===== src/rtl/slave_fifo_pkg.sv =====
// Shared constants and helpers for the slave channel buffer.
// Default sizes, pointer-width helper and the default slack/count field type.
package slave_fifo_pkg;

  localparam int DEF_DATA_W = 32;
  localparam int DEF_DEPTH  = 8;
  localparam int DEF_CNT_W  = 16;

  function automatic int ptr_w(input int depth);
    return (depth > 1) ? $clog2(depth) : 1;
  endfunction

  typedef logic [ptr_w(DEF_DEPTH):0] slack_t;

endpackage


===== src/rtl/slave_fifo_chan_mem.sv =====
// DEPTH x DATA_W register array: sync write port, async read port.
// Ports: clk, we, waddr, wdata (write); raddr, rdata (read). No reset.
module sfifo_mem #(
  parameter int DATA_W = 32,
  parameter int DEPTH  = 8,
  parameter int PTR_W  = 3
) (
  input  logic              clk,
  input  logic              we,
  input  logic [PTR_W-1:0]  waddr,
  input  logic [DATA_W-1:0] wdata,
  input  logic [PTR_W-1:0]  raddr,
  output logic [DATA_W-1:0] rdata
);

  logic [DATA_W-1:0] mem_q [DEPTH];

  always_ff @(posedge clk) begin
    if (we) mem_q[waddr] <= wdata;
  end

  assign rdata = mem_q[raddr];

endmodule


===== src/rtl/slave_fifo_chan.sv =====
// Slave channel buffer: valid/ready FIFO with enable, flush, almost-full
// and a saturating accepted-word counter. Ports: up_* in, dn_* out, status.
module slave_fifo_chan
  import slave_fifo_pkg::*;
#(
  parameter int DATA_W    = DEF_DATA_W,
  parameter int DEPTH     = DEF_DEPTH,
  parameter int PTR_W     = ptr_w(DEPTH),
  parameter int AF_THRESH = DEPTH - 2,
  parameter int CNT_W     = DEF_CNT_W
) (
  input  logic              clk,
  input  logic              rst_n,
  input  logic              ch_en,
  input  logic              flush,
  input  logic              up_valid,
  input  logic [DATA_W-1:0] up_data,
  output logic              up_ready,
  output logic              dn_valid,
  output logic [DATA_W-1:0] dn_data,
  input  logic              dn_ready,
  output logic [PTR_W:0]    fifo_slack,
  output logic              almost_full,
  output logic [CNT_W-1:0]  wr_count
);

  typedef logic [PTR_W:0] cnt_t;

  localparam cnt_t DEPTH_C = cnt_t'(DEPTH);
  localparam cnt_t AF_C    = cnt_t'(AF_THRESH);

  logic [PTR_W-1:0]  wr_ptr_q, wr_ptr_d;
  logic [PTR_W-1:0]  rd_ptr_q, rd_ptr_d;
  cnt_t              count_q, count_d;
  logic [CNT_W-1:0]  wr_cnt_q, wr_cnt_d;
  logic              af_q;
  logic              full, empty;
  logic              wr_fire, rd_fire;
  logic [DATA_W-1:0] rdata;

  assign full     = (count_q == DEPTH_C);
  assign empty    = (count_q == '0);
  assign up_ready = rst_n & ch_en & ~full & ~flush;
  assign wr_fire  = up_valid & up_ready;
  assign dn_valid = ~empty;
  assign rd_fire  = dn_valid & dn_ready & ~flush;

  sfifo_mem #(
    .DATA_W (DATA_W),
    .DEPTH  (DEPTH),
    .PTR_W  (PTR_W)
  ) u_mem (
    .clk   (clk),
    .we    (wr_fire),
    .waddr (wr_ptr_q),
    .wdata (up_data),
    .raddr (rd_ptr_q),
    .rdata (rdata)
  );

  always_comb begin
    wr_ptr_d = wr_ptr_q;
    rd_ptr_d = rd_ptr_q;
    count_d  = count_q;
    wr_cnt_d = wr_cnt_q;
    if (flush) begin
      wr_ptr_d = '0;
      rd_ptr_d = '0;
      count_d  = '0;
      wr_cnt_d = '0;
    end else begin
      if (wr_fire) wr_ptr_d = wr_ptr_q + 1'b1;
      if (rd_fire) rd_ptr_d = rd_ptr_q + 1'b1;
      unique case ({wr_fire, rd_fire})
        2'b10:   count_d = count_q + 1'b1;
        2'b01:   count_d = count_q - 1'b1;
        default: count_d = count_q;
      endcase
      if (wr_fire && (wr_cnt_q != '1))
        wr_cnt_d = wr_cnt_q + 1'b1;
    end
  end

  always_ff @(posedge clk or negedge rst_n) begin
    if (!rst_n) begin
      wr_ptr_q <= '0;
      rd_ptr_q <= '0;
      count_q  <= '0;
      wr_cnt_q <= '0;
      af_q     <= 1'b0;
    end else begin
      wr_ptr_q <= wr_ptr_d;
      rd_ptr_q <= rd_ptr_d;
      count_q  <= count_d;
      wr_cnt_q <= wr_cnt_d;
      af_q     <= (count_d >= AF_C);
    end
  end

  assign dn_data     = dn_valid ? rdata : '0;
  assign fifo_slack  = DEPTH_C - count_q;
  assign almost_full = af_q;
  assign wr_count    = wr_cnt_q;

  // A stalled upstream word must not change until taken or withdrawn.
  a_up_hold: assert property (
    @(posedge clk) disable iff (!rst_n)
    (up_valid && !up_ready) |=> (!up_valid || $stable(up_data))
  );

endmodule


===== config.mk =====
export PLATFORM = asap7
export DESIGN_NAME = slave_fifo_chan
export DESIGN_NICKNAME = d
export VERILOG_FILES = /design/src/rtl/slave_fifo_pkg.sv /design/src/rtl/slave_fifo_chan_mem.sv /design/src/rtl/slave_fifo_chan.sv
export SDC_FILE = /design/constraint.sdc
export NUM_CORES = 1
export LEC_CHECK = 0
export ABC_AREA = 1
export BUFFER_PORTS_ARGS = -buffer_cell BUFx2_ASAP7_75t_R
export CORE_MARGIN = 1
export CORE_UTILIZATION = 45
export CORNER = BC
export DETAILED_ROUTE_END_ITERATION = 7
export GPL_TIMING_DRIVEN = 0
export PLACE_DENSITY = 0.69
export SLEW_MARGIN = 20
export SYNTH_ARGS = -nofsm -noshare
export SYNTH_HDL_FRONTEND = slang
export SYNTH_HIERARCHICAL = 1
export SYNTH_MINIMUM_KEEP_SIZE = 0
export SYNTH_SLANG_ARGS = --single-unit

===== constraint.sdc =====
# times in ps, capacitances in fF
create_clock -name clk -period 492 [get_ports clk]
set_input_delay 49.2 -clock clk [delete_from_list [all_inputs] [get_ports clk]]
set_output_delay 49.2 -clock clk [all_outputs]
set_load 1 [all_outputs]

Word-level counts from Yosys, hierarchy flattened
Memory sizes are Yosys's and may differ from the RTL's.
Cells that the tools add are included.

word-level totals
  flip-flop bits (word level) = 27
  RAM bits = 256
  input bits = 38
  output and inout bits = 55
  word-level logic and storage cells = 42
  memories kept = 1

cells by class
  $add $sub $neg = 6
  $lt $le $gt $ge = 1
  eq/ne operators = 4
  muxes and demuxes = 11
  bitwise logic cells = 9
  reduce and logical (&&, ||, !) cells = 5

memories
  name         depth  width  rd ports  clocked after Yosys merged registers in  write ports  line                       RTL
  u_mem.mem_q  8      32     1         0                                        1            slave_fifo_chan_mem.sv:16  logic [DATA_W-1:0] mem_q [DEPTH];

operators by type and width
  cell                                                                   number
  16-bit 2-to-1 mux                                                      2
  32-bit 2-to-1 mux                                                      1
  16-bit by 1-bit adder with 16-bit output, second input constant        1
  16-bit inequality test, second input constant                          1
  3-bit 2-to-1 mux                                                       4
  4-bit case mux with 2 select lines                                     1
  3-bit by 1-bit adder with 3-bit output, second input constant          2
  1-bit bitwise AND                                                      6
  2-bit nonzero test                                                     3
  4-bit by 1-bit adder with 4-bit output, second input constant          1
  4-bit == test, second input constant                                   1
  4-bit by 3-bit >= comparator with 1-bit output, second input constant  1
  4-bit logical NOT                                                      1
  4-bit 2-to-1 mux                                                       1
  4-bit by 1-bit subtractor with 4-bit output, second input constant     1
  4-bit subtractor, first input constant                                 1
  1-bit inverter                                                         3
  2-bit by 1-bit == test with 1-bit output, second input constant        1
  2-bit == test, second input constant                                   1
  1-bit 2-to-1 mux                                                       2
  1-bit logical AND                                                      1

Logic depth before layout (Yosys ltp)
Gate-level depths: netlist of run 1.

  word-level depth = 9
  gate-level depth with buffers = 13
  gate-level depth less buffers = 12

Hierarchy
Netlist of run 1, hierarchy kept.

by module, submodules not included
  module           times used  cells each  area an instance (µm²)  seq. area each (µm²)
  sfifo_mem        1           1556        190.794                 74.650
  slave_fifo_chan  1           229         30.705                  10.235

Least setup slack after synthesis of run 1
OpenSTA, ideal clock, no wires.

  path kind = in2reg
  start = input port flush
  end = memory u_mem.mem_q[6][10]
  setup time = 15.1 ps
  arrival = 239.1 ps
  required time = 476.9 ps
  slack = 237.8 ps
  stages on the path = 12
  path buffers = 2
  path through = BUFx3 -> INVx3 -> AND3x1 -> OA21x2 -> NAND2x2 -> INVx2 -> INVx2 -> NOR2x2 -> NAND2x2 -> BUFx3 -> NAND2x1 -> OA21x2

on the way
  cells in the longest elaborated chain, start to end = 5

ends and longest elaborated chain
  item                                    line                       RTL
  from (decl)                             slave_fifo_chan.sv:15      input logic flush,
  1-bit inverter                          slave_fifo_chan.sv:43      assign up_ready = rst_n & ch_en & ~full & ~flush;
  1-bit bitwise AND                       slave_fifo_chan.sv:43
  named net up_ready                      slave_fifo_chan.sv:18      output logic up_ready,
  1-bit bitwise AND                       slave_fifo_chan.sv:44      assign wr_fire = up_valid & up_ready;
  named net wr_fire                       slave_fifo_chan.sv:38      logic wr_fire, rd_fire;
  1-bit 2-to-1 mux                        slave_fifo_chan_mem.sv:19  if (we) mem_q[waddr] <= wdata;
  1-bit 2-to-1 mux (implied by the code)  slave_fifo_chan_mem.sv:19
  to (decl)                               slave_fifo_chan_mem.sv:16

The timed path passes the listed nets, and every way through them passes these cells.

Worst setup path after layout of run 1
  start = register rd_ptr_q[0]
  end = output port dn_data[24]

on the way
  cells in the longest elaborated chain, start to end = 2

ends and longest elaborated chain
  item                    line                    RTL
  from (decl)             slave_fifo_chan.sv:33   logic [PTR_W-1:0] rd_ptr_q, rd_ptr_d;
  from (signal assigned)  slave_fifo_chan.sv:93   rd_ptr_q <= rd_ptr_d;
  memory read 8 x 32 bit  --
  named net rdata[24]     slave_fifo_chan.sv:39   logic [DATA_W-1:0] rdata;
  32-bit 2-to-1 mux       slave_fifo_chan.sv:100  assign dn_data = dn_valid ? rdata : '0;
  to (decl)               slave_fifo_chan.sv:20   output logic [DATA_W-1:0] dn_data,

The timed path passes the listed nets, and every way through them passes these cells.

==> reports/summary.md, run 1 <==
The flow ran to the end, and the final reports show no timing, DRC or antenna violations. Based on the critical path, the design can be clocked at up to 2970 MHz. The run gives 3.39 mm as the post-DP HPWL.

The number of top-level design ports came out at 93. Sorting the synthesized cells by area gives the leading types as DFFHQNx1_ASAP7_75t_R (34%), NAND2x1_ASAP7_75t_R (12%), OAI21x1_ASAP7_75t_R (11%). The register bit count reported by yosys is 283.

TritonCTS built the clock tree. The floorplan has 81 rows. The number of optimization iterations in the first detailed-route pass was 4; the data arrival time of the critical path was 287 ps. The combinational power share was 20.9%. The signal on the critical path passes through INVx1 > BUFx3 > BUFx6f > BUFx3 > AND2x2 > NOR2x1 > OAI21x1 > NAND2x1 > AND2x2 > BUFx2.

The classification of the worst setup path was reg -> out. Largest area contributor in the netlist: DFFHQNx1_ASAP7_75t_R. In the layout the commonest cells are NAND2x1_ASAP7_75t_R (296), DFFHQNx1_ASAP7_75t_R (256), INVx1_ASAP7_75t_R (223). The final critical-path required period was 337 ps.

Switching power of the nets: 0.579 mW. The most common cell after layout, fill and taps aside is NAND2x1_ASAP7_75t_R. The layer flagged by global routing as most heavily used is M2.

The max-capacitance violation count was 0; the final-layout setup total negative slack was 0 ps. Global routing consumed, on the M2 layer, 24.1% of the routing resources. Using the TritonRoute via totals, the vias-per-cell ratio works out to 6.95. In this run the tightest slew margin relative to its limit is 71.1%. The share of total power dissipated in the clock network is 34.8%. The largest clock skew in the final design is 5.79 ps, and the final estimated routing congestion in global placement is 0.550.

The share of the synthesized area in the top cell type came out at 33.7%. For this run the aggregate overflow at the end of global routing stands at 0. The run gives 1 as the total number of H-tree levels. Sequential cells account for 44.3% of the total power.

The length of routed M3 wiring came out at 2.33 mm. For this run, the share of the core covered by cells in the final layout is 50.2%. The sum of buffers and inverters on the critical path works out to 5. The cell total after placement came out at 2064. The layout overhead on the synthesized area is 9.74%, and the height of the chip is 24.2 µm. In the routed design, unresolved DRC markers number 0.

The final critical path takes up 68.4% of the cycle. The run gives 36 as the count of different cell masters after synthesis. The total of warnings raised by yosys was 33; the number of global-route vias before repair was 13.7k.

Among all stages on the critical path, the largest delay is contributed by DFFASRHQNx1_ASAP7_75t_R. The count of endpoints failing setup in the final report came out at 0. Post-CTS timing repair inserted 0 buffers for setup. In the final routing, the length of wire on M2 measures 1.98 mm.

The M4 track demand over resource was 2.24%; the average cell area after synthesis was 0.124 µm². On the final layout, the worst hold slack is 1.88 ps. Once the floorplan was initialized, standard cells occupied 45.7% of the core. The tools report the area of the mapped netlist as 221 µm². The cell family contributing the most delay on the critical path is buffers and inverters. The internal power of the cells totals 1.49 mW.

For the net total in the final layout, the log shows 1986. The clock drives 283 sinks. Counting along the longest clock path gives a buffer depth of 3.

The kind of end point of the critical path was an output port. The number of port buffers was 91; the required arrival time at the worst endpoint was 443 ps. For the maximum ir drop on the vdd rail, the log shows 3.35 mV.

The core region is 484 µm². The run gives 14.7k as the total via count after detailed routing. Setup repair after global routing left no endpoint under its margin. Clock tree synthesis inserted a total of 17 buffers.

The number of gates resized after CTS was 0. The average wire per cell in the routed design is 2.27 µm. The portion of the post-synthesis area used by sequential elements was 38.3%. The path class of the tightest hold or removal check is in -> reg. After filler insertion, the fill cell instance count of the layout stands at 2572. Synthesis produced 1785 cells. M3 usage in global routing: 20.5%. The number of hold buffers added after cts was 11; the maximum number of pins on one net before global-route repair was 29. The count of nets left with antenna violations once routing finished came out at 0. Clock latency on the worst-skew pair, taken at its later pin, is 65 ps.

In the synthesized netlist the async set-or-reset flop fraction comes to 9.54%. The delay contributed by the slowest stage of the critical path works out to 53 ps. The layout cell share with drive strength beyond 1 came out at 29.3%. Buffer cell driving the clock tree root: BUFx8_ASAP7_75t_R. The run gives 0 as the final number of max-transition violations. Multi-input gate area in the final layout: 116 µm². The count of endpoints failing hold in the final timing report was 0. The amount of wire on M4 after detailed routing was 398 µm. The die covers 585 µm².

Final wirelength: 4.82 mm. STA classifies the critical path startpoint as a flip-flop. The leakage power of the design is 164 nW. In the global route stage, overall resource usage came out at 9.95%.

After clock tree synthesis, the clock-pin slew on the worst setup and hold paths is 17 ps. The switching share of power is 28.0%, and the power density over the cells is 8500 nW/µm². The number of antenna diodes in the final layout is 0. The register area was 84.9 µm². Along the worst path, the maximum fanout reaches 10. The finished layout holds 2118 standard cells, fillers aside. At the pin with the least slew margin, the transition time is 92.4 ps. The first routing iteration left 168 violations.

From left edge to right edge, the die measures 24.2 µm. The most used flip-flop cell after synthesis is DFFHQNx1_ASAP7_75t_R. The first global-routing pass estimated 7.36 mm of wire.
[cells in the mapped netlist (all sizes together), types with 3 or more instances]
cell	count
OAI21	209
AND2	106
OA21	102
DFFASRHQN	27
XOR2	12
AO21	104
INV	233
AOI21	70
DFFHQN	256
OR2	34
NOR2	186
NAND3	8
AND3	5
NOR3	3
NAND2	318
BUF	107
[state kept, by name (all words and copies together), names as in the netlist]
register     flops
almost_full      1
count_q          4
rd_ptr_q         3
u_mem/mem_q    256
wr_count        16
wr_ptr_q         3
[worst reg2reg max path: stages (launching register included)]
cell and delay (ps):
DFFASRHQNx1_ASAP7_75t_R 51, AND2x2_ASAP7_75t_R 27, NAND2x1_ASAP7_75t_R 13, OA21x2_ASAP7_75t_R 22
NAND2x2_ASAP7_75t_R 20, INVx2_ASAP7_75t_R 20, INVx2_ASAP7_75t_R 11, NOR2x2_ASAP7_75t_R 17
NAND2x2_ASAP7_75t_R 32, BUFx2_ASAP7_75t_R 38, AO21x2_ASAP7_75t_R 24
[power by group through the flow]
stage / Combinational, mW / Sequential, mW / Clock (mW)
after detailed placement: 0.428 / 0.945 / 0
after CTS: 0.432 / 0.918 / 0.725
after global placement: 0.426 / 0.944 / 0
after floorplan: 0.347 / 0.943 / 0
after global routing: 0.453 / 0.917 / 0.747
final: 0.432 / 0.916 / 0.719
[metrics by stage]
step | area [µm²] | total power, mW | worst slack [ps]
after global routing | 243 | 2.12 | 147
after CTS | 242 | 2.07 | 157
after detailed placement | 234 | 1.37 | 179
after floorplan | 223 | 1.29 | 238
after global placement | 234 | 1.37 | 181
final | 243 | 2.07 | 155
[per-layer routing]
layer  vias up  part of all wire, %
M3         686                   48
M5           0                  2.3
M4          82                  8.3
M7           -                    0
M2        8139                   41
M6           0                    0
M1        5821                    -
[logic make-up after synthesis]
group                    count (synthesis)  synth area share (%)
AO/OA/AOI/OAI                          487                  23.8
XOR/XNOR                                12                 0.869
adder cells (fa/ha/maj)                  1                0.0922
buffers and inverters                  340                  9.47
flip-flops                             283                  38.3
other                                    1                0.0197
AND/OR/NAND/NOR                        661                  27.4
[cell type report]
cell class / count / share of cell area [%]
inverter: 233 / 4.28
clock buffer: 28 / 2.95
timing repair buffer: 117 / 3.51
buffer: 107 / 4.35
tie: 27 / 0.486
sequential: 283 / 34.9
tap: 162 / 1.94
multi-input combinational: 1161 / 47.6
[worst paths after layout]
path,cells after the start,slack [ps],from,to
min in group asynchronous,2,9,rst_n,wr_count[7]
max,10,155,rd_ptr_q[0],dn_data[24]
min,2,2,up_data[16],u_mem/mem_q[1][16]
max reg2reg,10,207,count_q[0],u_mem/mem_q[4][16]
min reg2reg,1,41,wr_count[8],wr_count[8]
max in group asynchronous,2,459,rst_n,almost_full
No activity file was read; power rests on OpenSTA's default activity.
==> inputs of run 2 (changes only) <==
clock period = 310 ps   (was 492 ps; I/O delays follow)
==> run 2 against run 1 <==
Clock skew is 0.28 ps higher. Routed wire length is 4.4% higher. Core utilization is 1.2 points higher. Sequential cell count stayed put. Via count is 2.4% higher. Final cell count is 2.5% higher. Die area stayed put. Register-to-register slack worse by 180 ps. Count of clock-buffer cells in the layout stayed put. Worst hold slack better by 0.55 ps. Largest power group unchanged.
==> reports/summary.md, run 2 (synthesis results as in run 1) <==
The clock passes through at most 3 buffers. The number of fill cells is 2591, and the TritonCTS buffer count is 17. After global routing, the most crowded layer is M2. Global routing consumed, on the M3 layer, 21.3% of the routing resources.

In the final layout, the multi-input gates occupy 116 µm². Summing all flip-flop and latch instances after layout gives 84.9 µm². The largest delay contributor family on the critical path was buffers and inverters.

The run finished with clean final reports. Across the run, the number of max-cap violations was 0. The clock arrives with 6.07 ps of skew. The number of global-route vias before repair came out at 14.0k. The first global-routing pass estimated 7.54 mm of wire. STA puts the critical path data arrival time at 273 ps. TritonCTS built the clock tree. VDD sags by at most 5.34 mV. The critical path contains buffers and inverters numbering 5 combined. The final-layout setup total negative slack was 0 ps; the total number of H-tree levels was 1.

The average wire per cell in the routed design is 2.32 µm, and the total via count after detailed routing is 15.1k. The tools report the kind of end point of the critical path as an output port. In this run, the number of DRC markers left after iteration 0 of detailed routing was 171. The layout overhead on the synthesized area was 12.5%; the number of top-level design ports was 93.

The number of port buffers was 91. Before antenna repair, the detailed router went through 4 iterations. The slew at the pin closest to its max-slew limit was 91.9 ps; the clock transition at the registers of the reported paths was 13 ps.

The detail route stage leaves a number of antenna-violating nets equal to 0. The final design utilization was 51.4%; the count of cells along the worst register-to-register path was 10. The tools report the leakage power of the design as 172 nW. At the worst endpoint, the required time is 279 ps.

Counting stages on the worst path, the most repeated cell is AND2x2_ASAP7_75t_R. The share of the clock period used by the worst path came out at 98.1%. From bottom edge to top edge, the die measures 24.2 µm. The peak fanout along the critical path works out to 10. After detailed routing, the number of remaining DRC violations is 0. The number of antenna diodes in the final layout is 0. The later-pin clock latency in the skew report came out at 65 ps.

Register bank with the most flops: u_mem/mem_q. The total routing resource utilization after global routing was 10.2%. The setup path with the least slack is of type reg -> out. Layout cell share with drive strength beyond 1: 31.2%. The M4 track demand over resource is 2.20%, and the final estimated routing congestion in global placement is 0.550. Global routing consumed, on the M2 layer, 24.4% of the routing resources.

In this run the horizontal extent of the chip is 24.2 µm. The nature of the critical path startpoint was a flip-flop. For this run the aggregate overflow at the end of global routing stands at 0. The final number of max-transition violations is 0.

The critical path depth in cells is 10. The tools report the maximum operating frequency as 3290 MHz. In the layout the commonest cells are NAND2x1_ASAP7_75t_R (296), DFFHQNx1_ASAP7_75t_R (256), INVx1_ASAP7_75t_R (222). Setup repair after global routing left no endpoint under its margin.

On the final layout, the worst hold slack is 2.43 ps. For the remaining max-slew budget at the tightest pin, the log shows 71.3%. Setup violations remaining at the end of the flow were counted as 0. The maximum number of pins on one net before global-route repair is 28.

The run gives 585 µm² as the die outline area. The final wirelength was 5.03 mm. In this design, the stage delay of the slowest critical-path cell is 44 ps.

The number of sinks driven by the clock tree came out at 283. The power density over the cells was 13300 nW/µm²; the post-DP HPWL was 3.39 mm. The tools report the cell total after placement as 2064.

The tools report the net total in the final layout as 2038. The slowest stage of the critical path is the DFFASRHQNx1_ASAP7_75t_R cell. The count of non-filler cells in the finished layout came out at 2170. The smallest clock period supported by the final layout is computed as 304 ps. The flip-flop count of the largest register, all copies and words added is 256.

The library cell used most frequently in the layout, excluding fill and tap cells, is NAND2x1_ASAP7_75t_R. The effective utilization at floorplan came out at 45.7%. The total area inside the core boundary comes to 484 µm². The tree is rooted in a BUFx8_ASAP7_75t_R. After detailed routing, the number of vias per cell comes to 6.95. The critical path goes through INVx1 > BUFx4f > BUFx6f > BUFx3 > AND2x2 > NOR2x1 > OAI21x1 > NAND2x1 > AND2x2 > BUFx2. For the count of endpoints failing hold in the final timing report, the log shows 0. Path category of the worst min-delay check: in -> async. The initialized floorplan defines 81 standard-cell rows.
[run 2: cell count changes in the layout (fill, tap and decap cells not counted)]
cell	before	now
INVx1_ASAP7_75t_R	223	222
BUFx5_ASAP7_75t_R	3	1
BUFx6f_ASAP7_75t_R	19	26
BUFx10_ASAP7_75t_R	0	1
BUFx4f_ASAP7_75t_R	14	19
INVx2_ASAP7_75t_R	8	9
BUFx2_ASAP7_75t_R	159	197
BUFx3_ASAP7_75t_R	32	27
BUFx12f_ASAP7_75t_R	1	9
[run 2: metal layers]
metal / up-vias / share of wire (%) / wire [µm]
M7: - / 0 / 0
M6: 0 / 0.080 / 4
M5: 2 / 2.1 / 104
M4: 86 / 8.0 / 401
M3: 687 / 49 / 2470
M2: 8378 / 41 / 2040
M1: 5925 / - / -
[run 2: worst min-delay path, stage by stage]
cell               delay [ps]
BUFx2_ASAP7_75t_R          10
BUFx2_ASAP7_75t_R          13
BUFx2_ASAP7_75t_R          40
[run 2: path summary, 6_finish.rpt]
path,endpoint,slack (ps),from
min in group clk,u_mem/mem_q[3][15],3,up_data[15]
setup / recovery,dn_data[24],6,rd_ptr_q[0]
max in group asynchronous,almost_full,283,rst_n
hold / removal,wr_count[7],2,rst_n
setup reg to reg,u_mem/mem_q[4][16],25,count_q[0]
hold reg to reg,wr_count[8],41,wr_count[8]
[run 2: metrics by stage]
step | total power, mW | area [µm²] | setup slack, ps
after floorplan | 2.05 | 223 | 58.0
after global placement | 2.18 | 234 | 16.8
after detailed placement | 2.18 | 234 | 15.3
after CTS | 3.31 | 246 | 0.356
after global routing | 3.39 | 249 | 0.462
final | 3.31 | 249 | 6.00
[run 2: power breakdown]
group / internal, mW / switching [mW] / total, mW
Sequential: 1.42 / 0.0312 / 1.45
Combinational: 0.313 / 0.400 / 0.713
Clock: 0.645 / 0.496 / 1.14
[run 2: layout make-up]
cell class                      instances  share of cell area (%)
Sequential cell                       283                    34.1
Multi-Input combinational cell       1161                    46.4
Clock buffer                           28                    2.88
Timing Repair Buffer                  169                    5.13
Tap cell                              162                    1.90
Inverter                              233                    4.18
Tie cell                               27                   0.474
Buffer                                107                    4.95
[run 2: timing repair]
item	CTS	global route
pin swaps	0	1
gates cloned	0	7
resized for setup	2	50
setup buffers	1	1
hold buffers	69	0
endpoints found under the setup margin	32	31
hold endpoints to repair	196	0
==> inputs of run 3 (changes only) <==
MAX_ROUTING_LAYER = M5   (was not set)
==> run 3 against run 2 <==
Total power grew 0.13%. Combinational power is essentially flat. Via count shrank 0.72%. Sequential share of layout area shrank 0.14 points. Clock power is essentially flat. Global-route usage grew 3.1 points. Routed wire length shrank 0.74%. Design area grew 0.43%. Sequential cell count is the same. Critical endpoint is now dn_data[5]. Largest cell class unchanged.
==> reports/summary.md, run 3 (synthesis results as in run 1) <==
In this run the critical register-to-register path is launched from count_q[0]. Number of nets with antenna violations after detailed routing: 0. STA classifies the critical path startpoint as a flip-flop.

Final critical-path required period: 306 ps. The layout cell share with drive strength beyond 1 was 31.7%. For this design the static power due to leakage is 174 nW. Critical path's slowest cell: DFFASRHQNx1_ASAP7_75t_R.

The final number of max-transition violations came out at 0. In the routed layout, each cell is associated on average with a via count of 6.85. Traced cell by cell, the critical path runs through INVx1 > INVx2 > BUFx10 > BUFx6f > BUFx12f > OAI21x1 > NOR2x1 > OAI21x1 > NAND2x1 > AND2x2 > BUFx2.

The clock arrives with 8.40 ps of skew. The logs give 15.2 ps for the setup slack at placement and 0 for the total global routing overflow. Flop-to-flop setup slack: 25 ps. The average wire per cell in the routed design was 2.29 µm. The path category of the worst min-delay check was in -> reg.

The flow ran to the end, and the final reports show no timing, DRC or antenna violations. IR analysis of the VDD net gives a maximum drop of 5.59 mV. The tools report the total routing resource utilization after global routing as 13.3%. The die outline area is 585 µm². The logs give 17 for the TritonCTS buffer count and 2052 for the net total in the final layout.

Measured against its own limit, the worst slew margin works out to 71.2%. In this design, the critical path's most frequently occurring cell is OAI21x1_ASAP7_75t_R. Final wirelength: 4.99 mm.

TritonCTS built the clock tree. The largest single stage delay on the critical path is 51 ps. In this run the most used layer during global routing was M2. For this run, global-route usage on M3 was measured as 21.3%. The floorplan row count is 81.

Leaving out fill and tap cells, the most frequent cell in the layout is NAND2x1_ASAP7_75t_R. The worst hold path depth is 4. The later-pin clock latency in the skew report was 67 ps; the count of cells along the worst register-to-register path was 10. The multi-input gate area in the final layout is 116 µm², and the count of endpoints failing setup in the final report is 0.

The number of port buffers works out to 91. The design draws 3.31 mW. The logs give 7.54 mm for the wire length of the first global-routing pass and 28 for the maximum number of pins on one net before global-route repair. The total number of H-tree levels came out at 1.

In this run the clock root is driven by a BUFx8_ASAP7_75t_R. The run gives 2.08% as the M4 track demand over resource. Number of global-route vias before repair: 14.0k. Count of endpoints failing hold in the final timing report: 0. The path with the worst hold slack has its endpoint at u_mem/mem_q[3][15]. At the worst endpoint, the arrival time is 275 ps. The first TritonRoute pass finished after 4 iterations. The longest clock path from root to sink contains 3 buffers.

For the total via count after detailed routing, the log shows 15.0k. Leaving out fill and tap cells, the most frequent cells in the layout are NAND2x1_ASAP7_75t_R (296), DFFHQNx1_ASAP7_75t_R (256), INVx1_ASAP7_75t_R (222). The layout overhead on the synthesized area was 12.9%. 93 I/O pins were placed. The effective utilization at floorplan was 45.7%; the clock transition at the registers of the reported paths was 19 ps. The number of sinks driven by the clock tree is 283. The origin of the worst min-delay path was up_data[15]. STA puts the critical path data required time at 279 ps. The die width works out to 24.2 µm.

The worst path meets setup with 4.04 ps of slack. The power density over the cells is 13200 nW/µm². Setup repair after global routing could not meet its margin everywhere.

In this run, the number of DRC markers left after iteration 0 of detailed routing was 190. Of the available clock period, the critical path in the final layout requires 98.7%. For the pin with the worst max-slew slack, the measured transition is 92.1 ps. The maximum operating frequency is 3270 MHz, and the register area is 84.9 µm². For this run, design rule violations remaining after detail routing come to 0. STA classifies the critical path endpoint as an output port.

The post-DP HPWL was 3.39 mm; the height of the chip was 24.2 µm. In this run the critical register-to-register path is captured at u_mem/mem_q[4][15]. The register with the most flip-flops in the layout has 256 of them.

For the max-capacitance violation count, the log shows 0. The area of the core was 484 µm²; the peak fanout along the critical path was 16. At the end of routability-driven placement, the weighted congestion stood at 0.592.

Global routing used 24.6% of the available M2 tracks. The repair_antennas step left the layout with diodes totalling 0. The register bank with the most flops was u_mem/mem_q. The critical path in this run is classified as reg -> out. The run gives 2584 as the number of fill cells.
[run 3: through the flow]
step / hold slack, ps / setup TNS [ps] / std cells / cell area [µm²] / util [%]
global route: 1.42 / -27.1 / 2184 / 250 / 51.7
global placement: 40.1 / 0 / 2064 / 234 / 48.3
CTS: 0.161 / 0 / 2162 / 246 / 50.9
finish: 1.51 / 0 / 2184 / 250 / 51.7
floorplan: 14.1 / 0 / 1811 / 223 / -
detailed placement: 40.3 / 0 / 2064 / 234 / 48.3
[run 3: worst max-delay path, delay by kind of cell, from the launching register on]
kind | cells | cell delay [ps]
AND/OR/NAND/NOR | 3 | 36
buffers and inverters | 6 | 89
AO/OA/AOI/OAI | 2 | 21
flip-flops | 1 | 51
[run 3: timing repair]
| action | CTS | global route |
|---|---|---|
| endpoints found under the setup margin | 32 | 32 |
| hold buffers | 69 | 3 |
| gates resized for setup | 2 | 42 |
| endpoints found under the hold margin | 196 | 5 |
| setup buffers | 1 | 13 |
| pin swaps | 0 | 1 |
| gates cloned | 0 | 6 |
[run 3: area by class of cell]
type                       count  share of cell area [%]
buffer                       107                    4.86
tap                          162                    1.89
sequential                   283                    33.9
tie                           27                   0.472
timing repair buffer         183                    5.60
clock buffer                  28                    2.87
multi-input combinational   1161                    46.2
inverter                     233                    4.16
[run 3: report_power, final]
group | switching, mW | internal [mW] | leakage (nW) | total, mW
combinational | 0.401 | 0.315 | 126 | 0.716
sequential | 0.0313 | 1.42 | 40.9 | 1.45
clock | 0.498 | 0.645 | 7.03 | 1.14
total | 0.930 | 2.38 | 174 | 3.31
[run 3: worst max path at each step]
stage                                     to        start  depth (start not counted)
after floorplan           u_mem/mem_q[4][11]   count_q[0]                         10
after global placement    u_mem/mem_q[6][17]        rst_n                         11
after detailed placement  u_mem/mem_q[6][10]        rst_n                         11
after CTS                        dn_data[29]  rd_ptr_q[1]                         10
after global routing              dn_data[5]  rd_ptr_q[1]                         11
final                             dn_data[5]  rd_ptr_q[1]                         11
[run 3: routing by layer]
layer	vias up	wire length (µm)
M7	-	0
M6	0	0
M5	0	106
M4	89	386
M3	640	2440
M2	8288	2060
M1	5953	-
